This run uses the ASAP7 PDK with modified .lib files. The gates' delay, capacitance and power values were changed, so the results differ from those of the original ASAP7. The other PDK files (.lef, .gds, wire RC) are unchanged.

[src/rtl/hazard_controller.sv]
// Purpose: load-use / taken-branch / MDU-dependency stall and flush sequencer with saturating perf counters.
// Latency: all control outputs are combinational in the same cycle; FSM, watchdog and counters update on the next edge.
// Backpressure: a stall holds PC and IF/ID and bubbles ID/EX; a taken branch overrides any stall and flushes instead.
module hazard_controller #(
    parameter int MDU_MAX_CYCLES = 64,
    parameter int CNT_W          = 16
) (
    input  logic             clk,
    input  logic             rst_n,
    input  logic [4:0]       id_rs,
    input  logic [4:0]       id_rt,
    input  logic             id_uses_rs,
    input  logic             id_uses_rt,
    input  logic [4:0]       id_ex_rd,
    input  logic             id_ex_mem_read,
    input  logic             id_is_mdu,
    input  logic             id_reads_hilo,
    input  logic             ex_branch_taken,
    input  logic             mdu_done,
    output logic             pc_en,
    output logic             if_id_en,
    output logic             if_id_flush,
    output logic             id_ex_bubble,
    output logic             mdu_start,
    output logic             mdu_timeout,
    output logic [CNT_W-1:0] stall_cycles,
    output logic [CNT_W-1:0] flush_count
);

    typedef enum logic [0:0] {
        RUN      = 1'b0,
        MDU_BUSY = 1'b1
    } state_t;

    // Busy counter only needs to reach MDU_MAX_CYCLES-1.
    localparam int BUSY_W = (MDU_MAX_CYCLES > 1) ? $clog2(MDU_MAX_CYCLES) : 1;
    localparam logic [BUSY_W-1:0] BUSY_LAST = BUSY_W'(MDU_MAX_CYCLES - 1);
    localparam logic [CNT_W-1:0]  CNT_MAX   = {CNT_W{1'b1}};

    state_t            state_q, state_d;
    logic [BUSY_W-1:0] busy_q, busy_d;
    logic              timeout_q, timeout_d;
    logic [CNT_W-1:0]  stall_cnt_q, stall_cnt_d;
    logic [CNT_W-1:0]  flush_cnt_q, flush_cnt_d;

    logic load_use;
    logic mdu_hazard;
    logic stall;

    // Hazard detection and pipeline control; a taken branch wins over every stall.
    always_comb begin
        load_use     = 1'b0;
        mdu_hazard   = 1'b0;
        stall        = 1'b0;
        pc_en        = 1'b1;
        if_id_en     = 1'b1;
        if_id_flush  = 1'b0;
        id_ex_bubble = 1'b0;
        mdu_start    = 1'b0;

        // Register 0 is hard-wired, so a load targeting it never creates a hazard.
        load_use = id_ex_mem_read && (id_ex_rd != 5'd0) &&
                   ((id_uses_rs && (id_rs == id_ex_rd)) ||
                    (id_uses_rt && (id_rt == id_ex_rd)));
        // On the mdu_done cycle HI/LO is written, so a dependent instruction may issue.
        mdu_hazard = (state_q == MDU_BUSY) && (id_reads_hilo || id_is_mdu) && !mdu_done;
        stall      = (load_use || mdu_hazard) && !ex_branch_taken;

        pc_en        = !stall;
        if_id_en     = !stall;
        if_id_flush  = ex_branch_taken;
        id_ex_bubble = stall || ex_branch_taken;
        mdu_start    = id_is_mdu && !stall && !ex_branch_taken;
    end

    // MDU tracking FSM with busy watchdog; branches never disturb an issued MDU op.
    always_comb begin
        state_d   = state_q;
        busy_d    = busy_q;
        timeout_d = timeout_q;
        case (state_q)
            RUN: begin
                // mdu_done while idle has nothing to complete and is ignored.
                if (mdu_start) begin
                    state_d = MDU_BUSY;
                    busy_d  = '0;
                end
            end
            MDU_BUSY: begin
                if (mdu_done && mdu_start) begin
                    busy_d = '0;
                end else if (mdu_done) begin
                    state_d = RUN;
                end else if (busy_q == BUSY_LAST) begin
                    state_d   = RUN;
                    timeout_d = 1'b1;
                end else begin
                    busy_d = busy_q + BUSY_W'(1);
                end
            end
            default: begin
                state_d = RUN;
                busy_d  = '0;
            end
        endcase
    end

    // Saturating performance counters: hold at all-ones instead of wrapping.
    always_comb begin
        stall_cnt_d = stall_cnt_q;
        flush_cnt_d = flush_cnt_q;
        if (stall && (stall_cnt_q != CNT_MAX)) begin
            stall_cnt_d = stall_cnt_q + CNT_W'(1);
        end
        if (ex_branch_taken && (flush_cnt_q != CNT_MAX)) begin
            flush_cnt_d = flush_cnt_q + CNT_W'(1);
        end
    end

    // State, watchdog and counter registers.
    always_ff @(posedge clk or negedge rst_n) begin
        if (!rst_n) begin
            state_q     <= RUN;
            busy_q      <= '0;
            timeout_q   <= 1'b0;
            stall_cnt_q <= '0;
            flush_cnt_q <= '0;
        end else begin
            state_q     <= state_d;
            busy_q      <= busy_d;
            timeout_q   <= timeout_d;
            stall_cnt_q <= stall_cnt_d;
            flush_cnt_q <= flush_cnt_d;
        end
    end

    assign mdu_timeout  = timeout_q;
    assign stall_cycles = stall_cnt_q;
    assign flush_count  = flush_cnt_q;

endmodule

[config.mk]
export PLATFORM = asap7
export DESIGN_NAME = hazard_controller
export DESIGN_NICKNAME = d
export VERILOG_FILES = /design/src/rtl/hazard_controller.sv
export SDC_FILE = /design/constraint.sdc
export NUM_CORES = 1
export LEC_CHECK = 0
export BC_NLDM_LIB_FILES = /design/modified/asap7sc7p5t_AO_RVT_FF_nldm_211120.lib /design/modified/asap7sc7p5t_INVBUF_RVT_FF_nldm_220122.lib /design/modified/asap7sc7p5t_OA_RVT_FF_nldm_211120.lib /design/modified/asap7sc7p5t_SIMPLE_RVT_FF_nldm_211120.lib /design/modified/asap7sc7p5t_SEQ_RVT_FF_nldm_220123.lib
export BUFFER_PORTS_ARGS = -buffer_cell BUFx2_ASAP7_75t_R
export CAP_MARGIN = 0
export CORE_MARGIN = 2
export CORE_UTILIZATION = 58
export CORNER = BC
export CTS_CLUSTER_DIAMETER = 15
export DETAILED_ROUTE_END_ITERATION = 12
export GPL_ROUTABILITY_DRIVEN = 0
export PLACE_DENSITY_LB_ADDON = 0.15
export RECOVER_POWER = 100
export SLEW_MARGIN = 20
export SYNTH_ARGS = -nofsm -noshare
export SYNTH_HDL_FRONTEND = slang
export SYNTH_SLANG_ARGS = --single-unit
[constraint.sdc]
# times in ps, capacitances in fF
create_clock -name clk -period 690 [get_ports clk]
set_input_delay 138 -clock clk [delete_from_list [all_inputs] [get_ports clk]]
set_output_delay 138 -clock clk [all_outputs]
set_load 2 [all_outputs]
[asap7_excerpts/config.mk]
# From asap7/config.mk (excerpt)
# A value set with ?= is a default, which the design's own settings replace.
export DONT_USE_CELLS          = *x1p*_ASAP7* *xp*_ASAP7*
export DONT_USE_CELLS          += SDF* ICG*
export PLACE_DENSITY ?= 0.60
export MIN_ROUTING_LAYER       ?= M2
export MIN_CLK_ROUTING_LAYER   ?= M4
export MAX_ROUTING_LAYER       ?= M7
[asap7_excerpts/tech.lef]
# From asap7/lef/asap7_tech_1x_201209.lef (excerpt)
LAYER M2
  TYPE ROUTING ;
  DIRECTION HORIZONTAL ;
  WIDTH 0.018 ;
  PITCH 0.045 0.036 ;
END M2
LAYER M3
  TYPE ROUTING ;
  DIRECTION VERTICAL ;
  PITCH 0.036 ;
  WIDTH 0.018 ;
END M3
LAYER M4
  TYPE ROUTING ;
  DIRECTION HORIZONTAL ;
  PITCH 0.048 ;
  WIDTH 0.024 ;
END M4
LAYER M5
  TYPE ROUTING ;
  DIRECTION VERTICAL ;
  PITCH 0.048 ;
  WIDTH 0.024 ;
END M5
LAYER M6
  TYPE ROUTING ;
  DIRECTION HORIZONTAL ;
  PITCH 0.064 ;
  WIDTH 0.032 ;
END M6
LAYER M7
  TYPE ROUTING ;
  DIRECTION VERTICAL ;
  PITCH 0.064 ;
  WIDTH 0.032 ;
  TYPE ROUTING ;
  DIRECTION VERTICAL ;
END M7
# From asap7/lef/asap7sc7p5t_28_R_1x_220121a.lef (excerpt)
SITE asap7sc7p5t
  CLASS CORE ;
  SIZE 0.054 BY 0.270 ;
END asap7sc7p5t
[asap7_excerpts/setRC.tcl]
# From asap7/setRC.tcl (excerpt)
# kohm/um and fF/um, for estimates until the routed wires are extracted.
set_layer_rc -layer M2 -resistance 4.62311E-02 -capacitance 1.84542E-01
set_layer_rc -layer M3 -resistance 3.63251E-02 -capacitance 1.53955E-01
set_layer_rc -layer M4 -resistance 2.03083E-02 -capacitance 1.89434E-01
set_layer_rc -layer M5 -resistance 1.93005E-02 -capacitance 1.71593E-01
set_layer_rc -layer M6 -resistance 1.18619E-02 -capacitance 1.76146E-01
set_layer_rc -layer M7 -resistance 1.25311E-02 -capacitance 1.47030E-01
set_wire_rc -signal -resistance 3.23151E-02 -capacitance 1.73323E-01
set_wire_rc -clock -resistance 5.13971E-02 -capacitance 1.44549E-01
[asap7_excerpts/modified/cells.lib]
/* Modified .lib (not the original ASAP7 values) */
/* An excerpt, not the whole library; the values are the modified ones that the flow read. It holds,
   for a selection of cell families, the type with the most total area after synthesis (run 1). It
   also covers part of the worst setup path after synthesis (run 1). Some of that path's arcs have
   their delay table, with only the index points near the path's slews and loads. Further tables are
   examples, with their first few index points only. Units and nominal conditions, the same in each
   file, are given once. Other cells, attributes and tables are omitted. */
/* /design/modified/asap7sc7p5t_AO_RVT_FF_nldm_211120.lib (modified) */
library (asap7sc7p5t_AO_RVT_FF_nldm_211120) {
  delay_model : table_lookup;
  capacitive_load_unit (1,ff);
  leakage_power_unit : "1pW";
  time_unit : "1ps";
  voltage_unit : "1V";
  input_threshold_pct_fall : 50;
  input_threshold_pct_rise : 50;
  nom_voltage : 0.77;
  output_threshold_pct_fall : 50;
  output_threshold_pct_rise : 50;
  slew_lower_threshold_pct_fall : 10;
  slew_lower_threshold_pct_rise : 10;
  slew_upper_threshold_pct_fall : 90;
  slew_upper_threshold_pct_rise : 90;
  lu_table_template (delay_template_7x7_x1) {
    variable_1 : input_net_transition;
    variable_2 : total_output_net_capacitance;
  }
  cell (AOI21x1_ASAP7_75t_R) {
    area : 0.11664;
    leakage_power () {
      value : 41.2042;
    }
    pin (Y) {
      direction : output;
      function : "(!A1 * !B) + (!A2 * !B)";
      max_capacitance : 23.04;
      timing () {
        related_pin : "A1";
        timing_sense : negative_unate;
        timing_type : combinational;
        cell_rise (delay_template_7x7_x1) {
          index_1 ("5, 10, 20");
          index_2 ("0.36, 0.72");
          values ( \
            "7.75858, 9.10568", \
            "8.98086, 10.4784", \
            "10.6531, 12.3775" \
          );
        }
      }
    }
    pin (A1) {
      direction : input;
      capacitance : 1.42576;
    }
    pin (A2) {
      direction : input;
      capacitance : 1.25324;
    }
    pin (B) {
      direction : input;
      capacitance : 1.42786;
    }
  }
}
/* /design/modified/asap7sc7p5t_INVBUF_RVT_FF_nldm_220122.lib (modified) */
library (asap7sc7p5t_INVBUF_RVT_FF_nldm_211120) {
  lu_table_template (delay_template_7x7_x1) {
    variable_1 : input_net_transition;
    variable_2 : total_output_net_capacitance;
  }
  power_lut_template (power_template_7x7_x1) {
    variable_1 : input_transition_time;
    variable_2 : total_output_net_capacitance;
  }
  cell (BUFx2_ASAP7_75t_R) {
    area : 0.0729;
    leakage_power () {
      value : 40.0102;
    }
    pin (Y) {
      direction : output;
      function : "A";
      max_capacitance : 92.16;
      timing () {
        related_pin : "A";
        timing_sense : positive_unate;
        timing_type : combinational;
        cell_rise (delay_template_7x7_x1) {
          index_1 ("5, 10, 20");
          index_2 ("1.44, 2.88");
          values ( \
            "14.373, 16.9633", \
            "16.1, 18.6837", \
            "19.1606, 21.7282" \
          );
        }
      }
    }
    pin (A) {
      direction : input;
      capacitance : 0.842481;
    }
  }
  cell (INVx1_ASAP7_75t_R) {
    area : 0.04374;
    leakage_power () {
      value : 27.3976;
    }
    pin (Y) {
      direction : output;
      function : "!A";
      max_capacitance : 46.08;
      timing () {
        related_pin : "A";
        timing_sense : negative_unate;
        timing_type : combinational;
        cell_rise (delay_template_7x7_x1) {
          index_1 ("40, 80");
          index_2 ("0.72, 1.44, 2.88");
          values ( \
            "17.0264, 22.6177, 31.5178", \
            "22.8848, 30.5616, 42.4257" \
          );
        }
      }
      internal_power () {
        related_pin : "A";
        rise_power (power_template_7x7_x1) {
          index_1 ("5, 10, 20");
          index_2 ("0.72, 1.44, 2.88");
          values ( \
            "0.154553, 0.159175, 0.162968", \
            "0.148808, 0.15159, 0.154405", \
            "0.150815, 0.151902, 0.152808" \
          );
        }
      }
    }
    pin (A) {
      direction : input;
      capacitance : 0.806785;
    }
  }
}
/* /design/modified/asap7sc7p5t_OA_RVT_FF_nldm_211120.lib (modified) */
library (asap7sc7p5t_OA_RVT_FF_nldm_211120) {
  lu_table_template (delay_template_7x7_x1) {
    variable_1 : input_net_transition;
    variable_2 : total_output_net_capacitance;
  }
  cell (OA21x2_ASAP7_75t_R) {
    area : 0.10206;
    pin (Y) {
      direction : output;
      function : "(A1 * B) + (A2 * B)";
      max_capacitance : 92.16;
      timing () {
        related_pin : "A2";
        timing_sense : positive_unate;
        timing_type : combinational;
        cell_fall (delay_template_7x7_x1) {
          index_1 ("10, 20");
          index_2 ("2.88, 5.76");
          values ( \
            "38.1283, 45.7089", \
            "43.6698, 51.2331" \
          );
        }
      }
    }
    pin (A1) {
      direction : input;
      capacitance : 0.828598;
    }
    pin (A2) {
      direction : input;
      capacitance : 0.868977;
    }
    pin (B) {
      direction : input;
      capacitance : 0.85267;
    }
  }
  cell (OAI21x1_ASAP7_75t_R) {
    area : 0.11664;
    leakage_power () {
      value : 48.5345;
    }
    pin (Y) {
      direction : output;
      function : "(!A1 * !A2) + (!B)";
      max_capacitance : 46.08;
    }
    pin (A1) {
      direction : input;
      capacitance : 1.66054;
    }
    pin (A2) {
      direction : input;
      capacitance : 1.44575;
    }
    pin (B) {
      direction : input;
      capacitance : 1.84771;
    }
  }
}
/* /design/modified/asap7sc7p5t_SIMPLE_RVT_FF_nldm_211120.lib (modified) */
library (asap7sc7p5t_SIMPLE_RVT_FF_nldm_250407) {
  lu_table_template (delay_template_7x7) {
    variable_1 : input_net_transition;
    variable_2 : total_output_net_capacitance;
  }
  power_lut_template (power_template_7x7) {
    variable_1 : input_transition_time;
    variable_2 : total_output_net_capacitance;
  }
  cell (AND2x2_ASAP7_75t_R) {
    area : 0.08748;
    cell_leakage_power : 45.6947;
    leakage_power () {
      value : 45.6947;
    }
    pin (Y) {
      direction : output;
      function : "(A * B)";
      max_capacitance : 92.16;
      timing () {
        related_pin : "A";
        timing_sense : positive_unate;
        timing_type : combinational;
        cell_fall (delay_template_7x7) {
          index_1 ("10, 20, 40");
          index_2 ("1.44, 2.88");
          values ( \
            "19.6229, 22.3079", \
            "23.5807, 26.267", \
            "29.8471, 32.6519" \
          );
        }
      }
    }
    pin (A) {
      direction : input;
      capacitance : 0.588148;
    }
    pin (B) {
      direction : input;
      capacitance : 0.600091;
    }
  }
  cell (NAND2x1_ASAP7_75t_R) {
    area : 0.08748;
    cell_leakage_power : 36.5114;
    leakage_power () {
      value : 36.5114;
    }
    pin (Y) {
      direction : output;
      function : "(!A) + (!B)";
      max_capacitance : 46.08;
      timing () {
        related_pin : "A";
        timing_sense : negative_unate;
        timing_type : combinational;
        cell_rise (delay_template_7x7) {
          index_1 ("5, 10");
          index_2 ("0.72, 1.44");
          values ( \
            "11.2447, 14.1479", \
            "13.6213, 16.5419" \
          );
        }
      }
    }
    pin (A) {
      direction : input;
      capacitance : 1.49978;
    }
    pin (B) {
      direction : input;
      capacitance : 1.50196;
    }
  }
  cell (NOR2x1_ASAP7_75t_R) {
    area : 0.08748;
    cell_leakage_power : 27.9825;
    leakage_power () {
      value : 27.9825;
    }
    pin (Y) {
      direction : output;
      function : "(!A * !B)";
      max_capacitance : 46.08;
      timing () {
        related_pin : "A";
        timing_sense : negative_unate;
        timing_type : combinational;
        cell_rise (delay_template_7x7) {
          index_1 ("5, 10");
          index_2 ("0.72, 1.44");
          values ( \
            "7.07036, 9.03887", \
            "8.34035, 10.3717" \
          );
        }
      }
    }
    pin (A) {
      direction : input;
      capacitance : 1.48164;
    }
    pin (B) {
      direction : input;
      capacitance : 1.5017;
    }
  }
  cell (OR3x1_ASAP7_75t_R) {
    area : 0.08748;
    cell_leakage_power : 50.2366;
    leakage_power () {
      value : 50.2366;
    }
    pin (Y) {
      direction : output;
      function : "(A) + (B) + (C)";
      max_capacitance : 46.08;
    }
    pin (A) {
      direction : input;
      capacitance : 0.830193;
    }
    pin (B) {
      direction : input;
      capacitance : 0.778747;
    }
    pin (C) {
      direction : input;
      capacitance : 0.82076;
    }
  }
  cell (OR4x1_ASAP7_75t_R) {
    area : 0.10206;
    pin (Y) {
      direction : output;
      function : "(A) + (B) + (C) + (D)";
      max_capacitance : 46.08;
      timing () {
        related_pin : "D";
        timing_sense : positive_unate;
        timing_type : combinational;
        cell_fall (delay_template_7x7) {
          index_1 ("5, 10");
          index_2 ("0.72, 1.44, 2.88, 5.76, 11.52, 23.04");
          values ( \
            "40.5091, 45.0846, 52.5687, 65.1673, 87.6147, 130.443", \
            "41.7731, 46.3453, 53.8215, 66.4189, 88.8654, 131.688" \
          );
        }
      }
    }
    pin (A) {
      direction : input;
      capacitance : 0.834301;
    }
    pin (B) {
      direction : input;
      capacitance : 0.779329;
    }
    pin (C) {
      direction : input;
      capacitance : 0.777664;
    }
    pin (D) {
      direction : input;
      capacitance : 0.800663;
    }
  }
  cell (TIEHIx1_ASAP7_75t_R) {
    area : 0.04374;
    cell_leakage_power : 0.518908;
    leakage_power () {
      value : 0.518908;
    }
    pin (H) {
      direction : output;
      function : "1";
    }
  }
  cell (XNOR2x2_ASAP7_75t_R) {
    area : 0.16038;
    cell_leakage_power : 89.5317;
    leakage_power () {
      value : 89.5317;
    }
    pin (Y) {
      direction : output;
      function : "(A * B) + (!A * !B)";
      max_capacitance : 92.16;
      timing () {
        related_pin : "A";
        timing_sense : non_unate;
        timing_type : combinational;
        cell_rise (delay_template_7x7) {
          index_1 ("5, 10");
          index_2 ("1.44, 2.88");
          values ( \
            "30.0662, 33.3539", \
            "31.7415, 35.0371" \
          );
        }
      }
      internal_power () {
        related_pin : "B";
        rise_power (power_template_7x7) {
          index_1 ("5, 10");
          index_2 ("1.44, 2.88, 5.76");
          values ( \
            "1.38376, 1.4056, 1.42413", \
            "1.37054, 1.39107, 1.41074" \
          );
        }
      }
    }
    pin (A) {
      direction : input;
      capacitance : 1.22293;
    }
    pin (B) {
      direction : input;
      capacitance : 1.1462;
    }
  }
}
/* /design/modified/asap7sc7p5t_SEQ_RVT_FF_nldm_220123.lib (modified) */
library (asap7sc7p5t_SEQ_RVT_FF_nldm_220123) {
  lu_table_template (delay_template_7x7) {
    variable_1 : input_net_transition;
    variable_2 : total_output_net_capacitance;
  }
  power_lut_template (passive_power_template_7x1) {
    variable_1 : input_transition_time;
  }
  cell (DFFASRHQNx1_ASAP7_75t_R) {
    area : 0.37908;
    leakage_power () {
      value : 93.4288;
    }
    pin (QN) {
      direction : output;
      function : "IQN";
      max_capacitance : 46.08;
      timing () {
        related_pin : "CLK";
        timing_sense : non_unate;
        timing_type : rising_edge;
        cell_rise (delay_template_7x7) {
          index_1 ("5, 10, 20");
          index_2 ("0.72, 1.44");
          values ( \
            "55.7853, 61.1185", \
            "58.0731, 63.4215", \
            "62.1619, 67.5109" \
          );
        }
      }
    }
    pin (CLK) {
      direction : input;
      capacitance : 0.483026;
      internal_power () {
        when : "(!D * !RESETN * !SETN * !QN)";
        rise_power (passive_power_template_7x1) {
          index_1 ("5, 10");
          values ( \
            "0.58872, 0.580202" \
          );
        }
      }
    }
    pin (D) {
      direction : input;
      capacitance : 0.598492;
    }
    pin (RESETN) {
      direction : input;
      capacitance : 0.770793;
    }
    pin (SETN) {
      direction : input;
      capacitance : 1.11788;
    }
    ff (IQN,IQNN) {
      clear : "!SETN";
      clocked_on : "CLK";
      next_state : "!D";
      preset : "!RESETN";
    }
  }
}
# results with the modified .lib
## The excerpt's cells in the synthesized netlist (run 1)

Instances and area:

| cell type | count | total area (um^2) |
|---|---|---|
| DFFASRHQNx1 | 40 | 15.163 |
| XNOR2x2 | 25 | 4.010 |
| INVx1 | 44 | 1.925 |
| AOI21x1 | 9 | 1.050 |
| OAI21x1 | 9 | 1.050 |
| OR3x1 | 11 | 0.962 |
| OR4x1 | 9 | 0.919 |
| NOR2x1 | 10 | 0.875 |
| AND2x2 | 7 | 0.612 |
| OA21x2 | 4 | 0.408 |
| NAND2x1 | 3 | 0.262 |
| BUFx2 | 2 | 0.146 |
| TIEHIx1 | 1 | 0.044 |
| other types (17) | 42 | 4.753 |
| all cells | 216 | 32.178 |

## Slew, load and delay along the worst setup path after synthesis (run 1)

Ideal clock, no wire load.

- Path type: in2out
- Arrival at the input port: 138.0 ps

Arc by arc:

| cell type | timing arc | edges | input slew (ps) | load capacitance (fF) | arc delay (ps) | arrival at the output (ps) |
|---|---|---|---|---|---|---|
| OR4x1 | D to Y | fall to fall | 0.0 | 0.87 | 40.2 | 178.2 |
| OA21x2 | A2 to Y | fall to fall | 17.0 | 3.35 | 43.3 | 221.5 |
| AND2x2 | A to Y | fall to fall | 23.7 | 1.62 | 25.1 | 246.5 |
| OR4x1 | D to Y | fall to fall | 9.6 | 5.87 | 66.8 | 313.3 |
| INVx1 | A to Y | fall to rise | 55.8 | 2.00 | 29.7 | 343.0 |

- Arrival: 343.0 ps
- Data required time: 552.0 ps
- Path slack: 209.0 ps

# results with the modified .lib
==> impl_metrics.json, run 1 <==
{
  "status": "finished, final reports clean",
  "vias": 2274,
  "cts-hold-fix-buffers": 0,
  "dieArea_um2": 131,
  "grt_pass1_wl_um": 1020,
  "die_w_um": 11.4,
  "hpwl_um": 524,
  "synthCells": 216,
  "cts.sinks": 40,
  "skew_ps": 4.67,
  "ys_top_cells_by_count": "44 x INVx1, 40 x DFFASRHQNx1, 25 x XNOR2x2",
  "n_fill_cell": 259,
  "hold_path_startpoint": "flush_count[7]",
  "yosysTopAreaCell": "DFFASRHQNx1",
  "rows": 26,
  "via_per_inst": 6.11,
  "gr-total-overflow": 0,
  "regArea_um2": 15.2,
  "r2r_start": "flush_count[5]",
  "route.detailed.drc": 0,
  "yosysWarnings": 1,
  "fin_crit_ps": 525,
  "hold_path_depth": 1,
  "crit_required_ps": 552,
  "grt_use_total": 0.0585,
  "crit_type": "in2out",
  "cp-end-kind": "primary output",
  "fin_tns_setup_ps": 0,
  "nets": 343,
  "drt_iter0_drc": 67,
  "fin_crit_sh": 0.761,
  "worst_slew_pin_slew_ps": 139,
  "ys_types": 30,
  "max-cap-violations": 0,
  "grt_pass1_vias": 2123,
  "core_area_um2": 51.6,
  "cts_tree": "done",
  "synth_area_um2": 32.2,
  "cts_setup_buffers": 0,
  "max_freq_mhz": 1900,
  "grt_start_max_net_pins": 41,
  "r2r_cells": 6,
  "peakVddDrop_v": 0.00226,
  "area.growth.synth_to_final_pct": 25.0,
  "power_leakage_nw": 12.2,
  "r2r_setup_slack_ps": 226,
  "num_antenna_cells": 0,
  "critPathLaunchType": "input pin",
  "async_flop_share": 1.00,
  "yosysMostFrequentCell": "INVx1",
  "wl_um": 633,
  "min_path_type": "reg2reg",
  "wire_per_inst_um": 1.70,
  "yosys_most_used_dff": "DFFASRHQNx1",
  "htreeDepth": 2,
  "cts.clk_slew.worst_paths_ps": 30,
  "pwr_density_cell_mw_per_mm2": 9390,
  "ios": 62,
  "cts_made_buffers": 5,
  "dr.pass1.iters": 4,
  "worstPathArrival_ps": 387,
  "avgSynthCellArea_um2": 0.149,
  "cts-root-to-sink-buffers": 2,
  "initial_core_util": 0.624,
  "setup_viol": 0,
  "yosysTopAreaCellShare": 0.471,
  "netlist_top_cells_area": "DFFASRHQNx1 47%, XNOR2x2 12%, INVx1 6.0%",
  "insertion_delay_ps": 47,
  "cts-root-buf": "BUFx2",
  "rsz0062_at_grt": "false",
  "finalHoldViolations": 0,
  "io_buffers": 61,
  "die_h_um": 11.4,
  "whs_ps": 69.7,
  "hold_path_end": "flush_count[7]",
  "cp_max_fo": 8,
  "drtAntennaViolNets": 0,
  "drive_gt1_frac": 0.378,
  "synth_seq_cells": 40,
  "slew_violations": 0,
  "seq_area_frac_synth": 0.471,
  "multiInputGateArea_um2": 14.7,
  "reg2reg_to": "flush_count[8]",
  "slew_headroom": 0.564,
  "post_cts_resized": 0
}
-- state kept, by name, indices dropped and copies added, names as in the netlist --
name,flops
busy_q,6
flush_count,16
mdu_timeout,1
stall_cycles,16
state_q,1
-- kinds of logic (layout without fill, tap and decap cells) --
kind of cell	Yosys count	in the layout	share of synthesized area
xor gates and xnor gates	28	28	0.141
and+or+nand+nor	69	69	0.207
AOI/OAI and AO/OA	30	30	0.109
other	1	40	0.00136
buffers and inverters	48	113	0.0707
DFF	40	40	0.471
-- power by group --
group	internal, mW	switching (mW)
Sequential	0.179	0.0291
Clock	0.0221	0.0298
Combinational	0.0619	0.0556
Total	0.263	0.114
-- routing by layer --
| layer | track usage | wire [um] | share of wire | vias to the layer above |
|---|---|---|---|---|
| M7 | 0 | 0 | 0 | - |
| M5 | 0.0159 | 23 | 0.036 | 0 |
| M2 | 0.119 | 226 | 0.36 | 1218 |
| M3 | 0.114 | 300 | 0.47 | 153 |
| M6 | 0 | 0 | 0 | 0 |
| M1 | - | - | - | 867 |
| M4 | 0.0364 | 82 | 0.13 | 36 |
-- critical path: stages --
cell and delay [ps]:
BUFx2 16, XNOR2x2 37, AND2x2 17, AO32x1 36, AND2x2 24, OR4x1 72
INVx1 23, BUFx2 22
-- cells in the final DEF (no fill, tap or decap), types with 6 or more instances in the layout --
| cell | n |
|---|---|
| TIEHIx1 | 40 |
| XNOR2x2 | 25 |
| INVx1 | 45 |
| NOR2x1 | 10 |
| BUFx2 | 66 |
| AND2x2 | 7 |
| OR4x1 | 9 |
| AOI21x1 | 9 |
| AND3x1 | 6 |
| OR3x1 | 11 |
| OAI21x1 | 9 |
| DFFASRHQNx1 | 40 |
-- how the worst max path moves through the flow --
stage | startpoint | endpoint | slack (ps) | depth (start not counted)
floorplan | id_ex_rd[4] | mdu_start | 209 | 5
global placement | id_ex_rd[4] | mdu_start | 166 | 7
detailed placement | id_ex_rd[3] | mdu_start | 165 | 8
CTS | id_ex_rd[3] | mdu_start | 165 | 8
global route | id_ex_rd[3] | mdu_start | 158 | 8
finish | id_ex_rd[3] | mdu_start | 165 | 8
-- through the flow --
step	instances	util	power (mW)	instance area (um2)	worst slack (ps)
floorplan	255	-	0.295	33.9	209
global placement	364	0.766	0.330	39.5	166
detailed placement	364	0.766	0.331	39.5	165
CTS	372	0.780	0.379	40.2	165
global route	372	0.780	0.389	40.2	158
finish	372	0.780	0.378	40.2	165
-- final cells by class --
class	instances	share of cell area
sequential	40	0.377
multi-input combinational	127	0.365
timing repair buffer	61	0.111
inverter	44	0.0478
tie	40	0.0435
tap	52	0.0377
clock buffer	7	0.0170
clock inverter	1	0.00109
(Power assumes the default switching activity.)
==> inputs of run 2 (changes only) <==
--- a/config.mk
+++ b/config.mk
@@ -5,11 +5,12 @@
 export SDC_FILE = /design/constraint.sdc
 export NUM_CORES = 1
 export LEC_CHECK = 0
+export ABC_AREA = 1
 export BC_NLDM_LIB_FILES = /design/modified/asap7sc7p5t_AO_RVT_FF_nldm_211120.lib /design/modified/asap7sc7p5t_INVBUF_RVT_FF_nldm_220122.lib /design/modified/asap7sc7p5t_OA_RVT_FF_nldm_211120.lib /design/modified/asap7sc7p5t_SIMPLE_RVT_FF_nldm_211120.lib /design/modified/asap7sc7p5t_SEQ_RVT_FF_nldm_220123.lib
 export BUFFER_PORTS_ARGS = -buffer_cell BUFx2_ASAP7_75t_R
 export CAP_MARGIN = 0
 export CORE_MARGIN = 2
-export CORE_UTILIZATION = 58
+export CORE_UTILIZATION = 56
 export CORNER = BC
 export CTS_CLUSTER_DIAMETER = 15
 export DETAILED_ROUTE_END_ITERATION = 12
==> constraint.sdc (replaced) <==
# times in ps, capacitances in fF
create_clock -name clk -period 520 [get_ports clk]
set_input_delay 104 -clock clk [delete_from_list [all_inputs] [get_ports clk]]
set_output_delay 104 -clock clk [all_outputs]
set_load 2 [all_outputs]
# results with the modified .lib
==> run 2 against run 1 <==
Compared with the run above:
- clock skew grew 0.32 ps
- final cell count grew 26%
- synthesized area grew 27%
- worst setup slack lost 110 ps
- first-iteration DRC count grew 9.0%
- via count grew 17%
- highest routed layer unchanged
- sequential share of layout area shrank 6.2 points
- clock-buffer cell count is the same
- synthesized cell count grew 43%
==> impl_metrics.json, run 2 <==
{
  "crit_type": "in2reg",
  "pwr_density_cell_mw_per_mm2": 14100,
  "fin_crit_sh": 0.886,
  "gr-total-overflow": 0,
  "cts-hold-fix-buffers": 0,
  "rsz0062_at_grt": "false",
  "fin_util": 0.706,
  "worst_slew_pin_slew_ps": 236,
  "pre_cts_slack_ps": 97.5,
  "dr.pass1.iters": 4,
  "max_freq_mhz": 2170,
  "cts_made_buffers": 5,
  "wl_m2_um": 237,
  "wire_per_inst_um": 1.51,
  "cts-root-buf": "BUFx2",
  "rows": 30,
  "async_flop_share": 1.00,
  "cp-end-kind": "flip-flop",
  "cp_max_fo": 15,
  "dieArea_um2": 157,
  "ios": 62,
  "crit_chain": "BUFx2 -> INVx1 -> NAND2x1 -> NAND2x1 -> NOR3x1 -> NOR2x1 -> NOR2x2 -> NOR2x1 -> NOR2x1 -> INVx8 -> NOR2x1 -> NOR2x1 -> NOR2x1 -> INVx1",
  "yosys_most_used_dff": "DFFASRHQNx1",
  "worstPathArrival_ps": 488,
  "vias": 2663,
  "initial_core_util": 0.597,
  "route.m4.wl_um": 65,
  "route.detailed.drc": 0,
  "mostFrequentLayoutCell": "BUFx2",
  "yosysWarnings": 1,
  "crit_path_start": "id_ex_rd[4]",
  "cts.clk_slew.worst_paths_ps": 29,
  "top_layer_used": "M5",
  "avgSynthCellArea_um2": 0.132,
  "setup_viol": 0,
  "total_power_mw": 0.680,
  "netlist_top_cells_area": "DFFASRHQNx1 37%, NOR2x1 11%, XOR2x2 10%",
  "crit_top_cell": "NOR2x1",
  "wl_um": 709,
  "finalHoldViolations": 0,
  "htreeDepth": 2,
  "hpwl_um": 591,
  "area.growth.synth_to_final_pct": 18.3,
  "die_h_um": 12.5,
  "crit_required_ps": 547,
  "yosysTopAreaCellShare": 0.372,
  "status": "finished, final reports clean",
  "core_area_um2": 68.2,
  "drive_gt1_frac": 0.352,
  "peakVddDrop_v": 0.00333,
  "cts-root-to-sink-buffers": 2,
  "grt_use_total": 0.0574,
  "max-cap-violations": 0,
  "cts_tree": "done",
  "seq_area_frac_synth": 0.372,
  "die_w_um": 12.5,
  "fin_crit_ps": 461,
  "min_path_type": "in2async",
  "fin_ws_ps": 59.3,
  "slew_violations": 0,
  "grt_pass1_wl_um": 1190,
  "regArea_um2": 15.2,
  "cts.sinks": 40,
  "ys_top_cells_by_count": "49 x INVx1, 49 x NOR2x1, 40 x DFFASRHQNx1",
  "power_leakage_nw": 14.0,
  "drtAntennaViolNets": 0,
  "fin_tns_setup_ps": 0,
  "r2r_cells": 8,
  "skew_ps": 4.99,
  "cp_slowest_cell": "NOR2x1",
  "ys_types": 30,
  "r2r_start": "stall_cycles[1]",
  "n_fill_cell": 381,
  "synth_seq_cells": 40,
  "drt_iter0_drc": 73,
  "critPathLaunchType": "input pin",
  "nets": 432,
  "insertion_delay_ps": 48,
  "critical-path-max-stage-delay_ps": 99,
  "synth_area_um2": 40.7,
  "multiInputGateArea_um2": 21.1,
  "dr_wl_m3_um": 350,
  "slew_headroom": 0.264,
  "grt_start_max_net_pins": 41,
  "io_buffers": 61,
  "num_antenna_cells": 0,
  "synthCells": 309,
  "grt_pass1_vias": 2631,
  "post_cts_resized": 0,
  "via_per_inst": 5.68,
  "final_cell_mix": "66 x BUFx2, 53 x INVx1, 52 x NOR2x1",
  "cts_setup_buffers": 0,
  "yosysTopAreaCell": "DFFASRHQNx1"
}
[run 2: logic make-up (layout without fill, tap and decap cells)]
logic type,Yosys count,in the layout,synth area share
flip-flops,40,40,0.372
other,1,40,0.00107
XOR/XNOR,31,31,0.124
AO/OA/AOI/OAI,27,27,0.0687
AND/OR/NAND/NOR,135,135,0.329
buffers and inverters,75,136,0.105
[run 2: through the flow]
step,hold slack [ps],area (um2),cells
6_report,60.7,48.2,469
5_1_grt,60.6,48.2,469
4_1_cts,63.6,48.4,469
3_5_place_dp,64.2,47.7,461
3_3_place_gp,61.3,47.7,461
2_1_floorplan,59.5,42.4,348
[run 2: per-layer routing]
metal | track usage | up-vias
M3 | 0.122 | 138
M2 | 0.112 | 1398
M5 | 0.0223 | 0
M1 | - | 1080
M6 | 0 | 0
M7 | 0 | -
M4 | 0.0236 | 47
[run 2: layout make-up]
type                    instances  area share
multi-input cells             193       0.437
clock inverters                 1    0.000908
inverters                      67      0.0681
clock buffers                   7      0.0142
tie cells                      40      0.0363
well taps                      60      0.0363
repair buffers                 61      0.0923
flip-flops and latches         40       0.315
[run 2: critical path, delay by kind of cell]
kind                   cells  cell delay (ps)
buffers and inverters      4               76
and+or+nand+nor           10              297
[run 2: path summary, 6_finish.rpt]
check                                    to  slack [ps]
hold reg to reg              flush_count[3]          63
min in group clk             flush_count[3]          63
setup / recovery            stall_cycles[2]          59
hold / removal               flush_count[3]          61
max in group asynchronous   stall_cycles[9]         420
setup reg to reg           stall_cycles[10]          79
[run 2: report_power, final]
part / leakage, nW / switching (mW) / total (mW) / internal [mW]
sequential: 2.16 / 0.0551 / 0.315 / 0.260
combinational: 11.6 / 0.145 / 0.296 / 0.151
clock: 0.244 / 0.0392 / 0.0686 / 0.0293
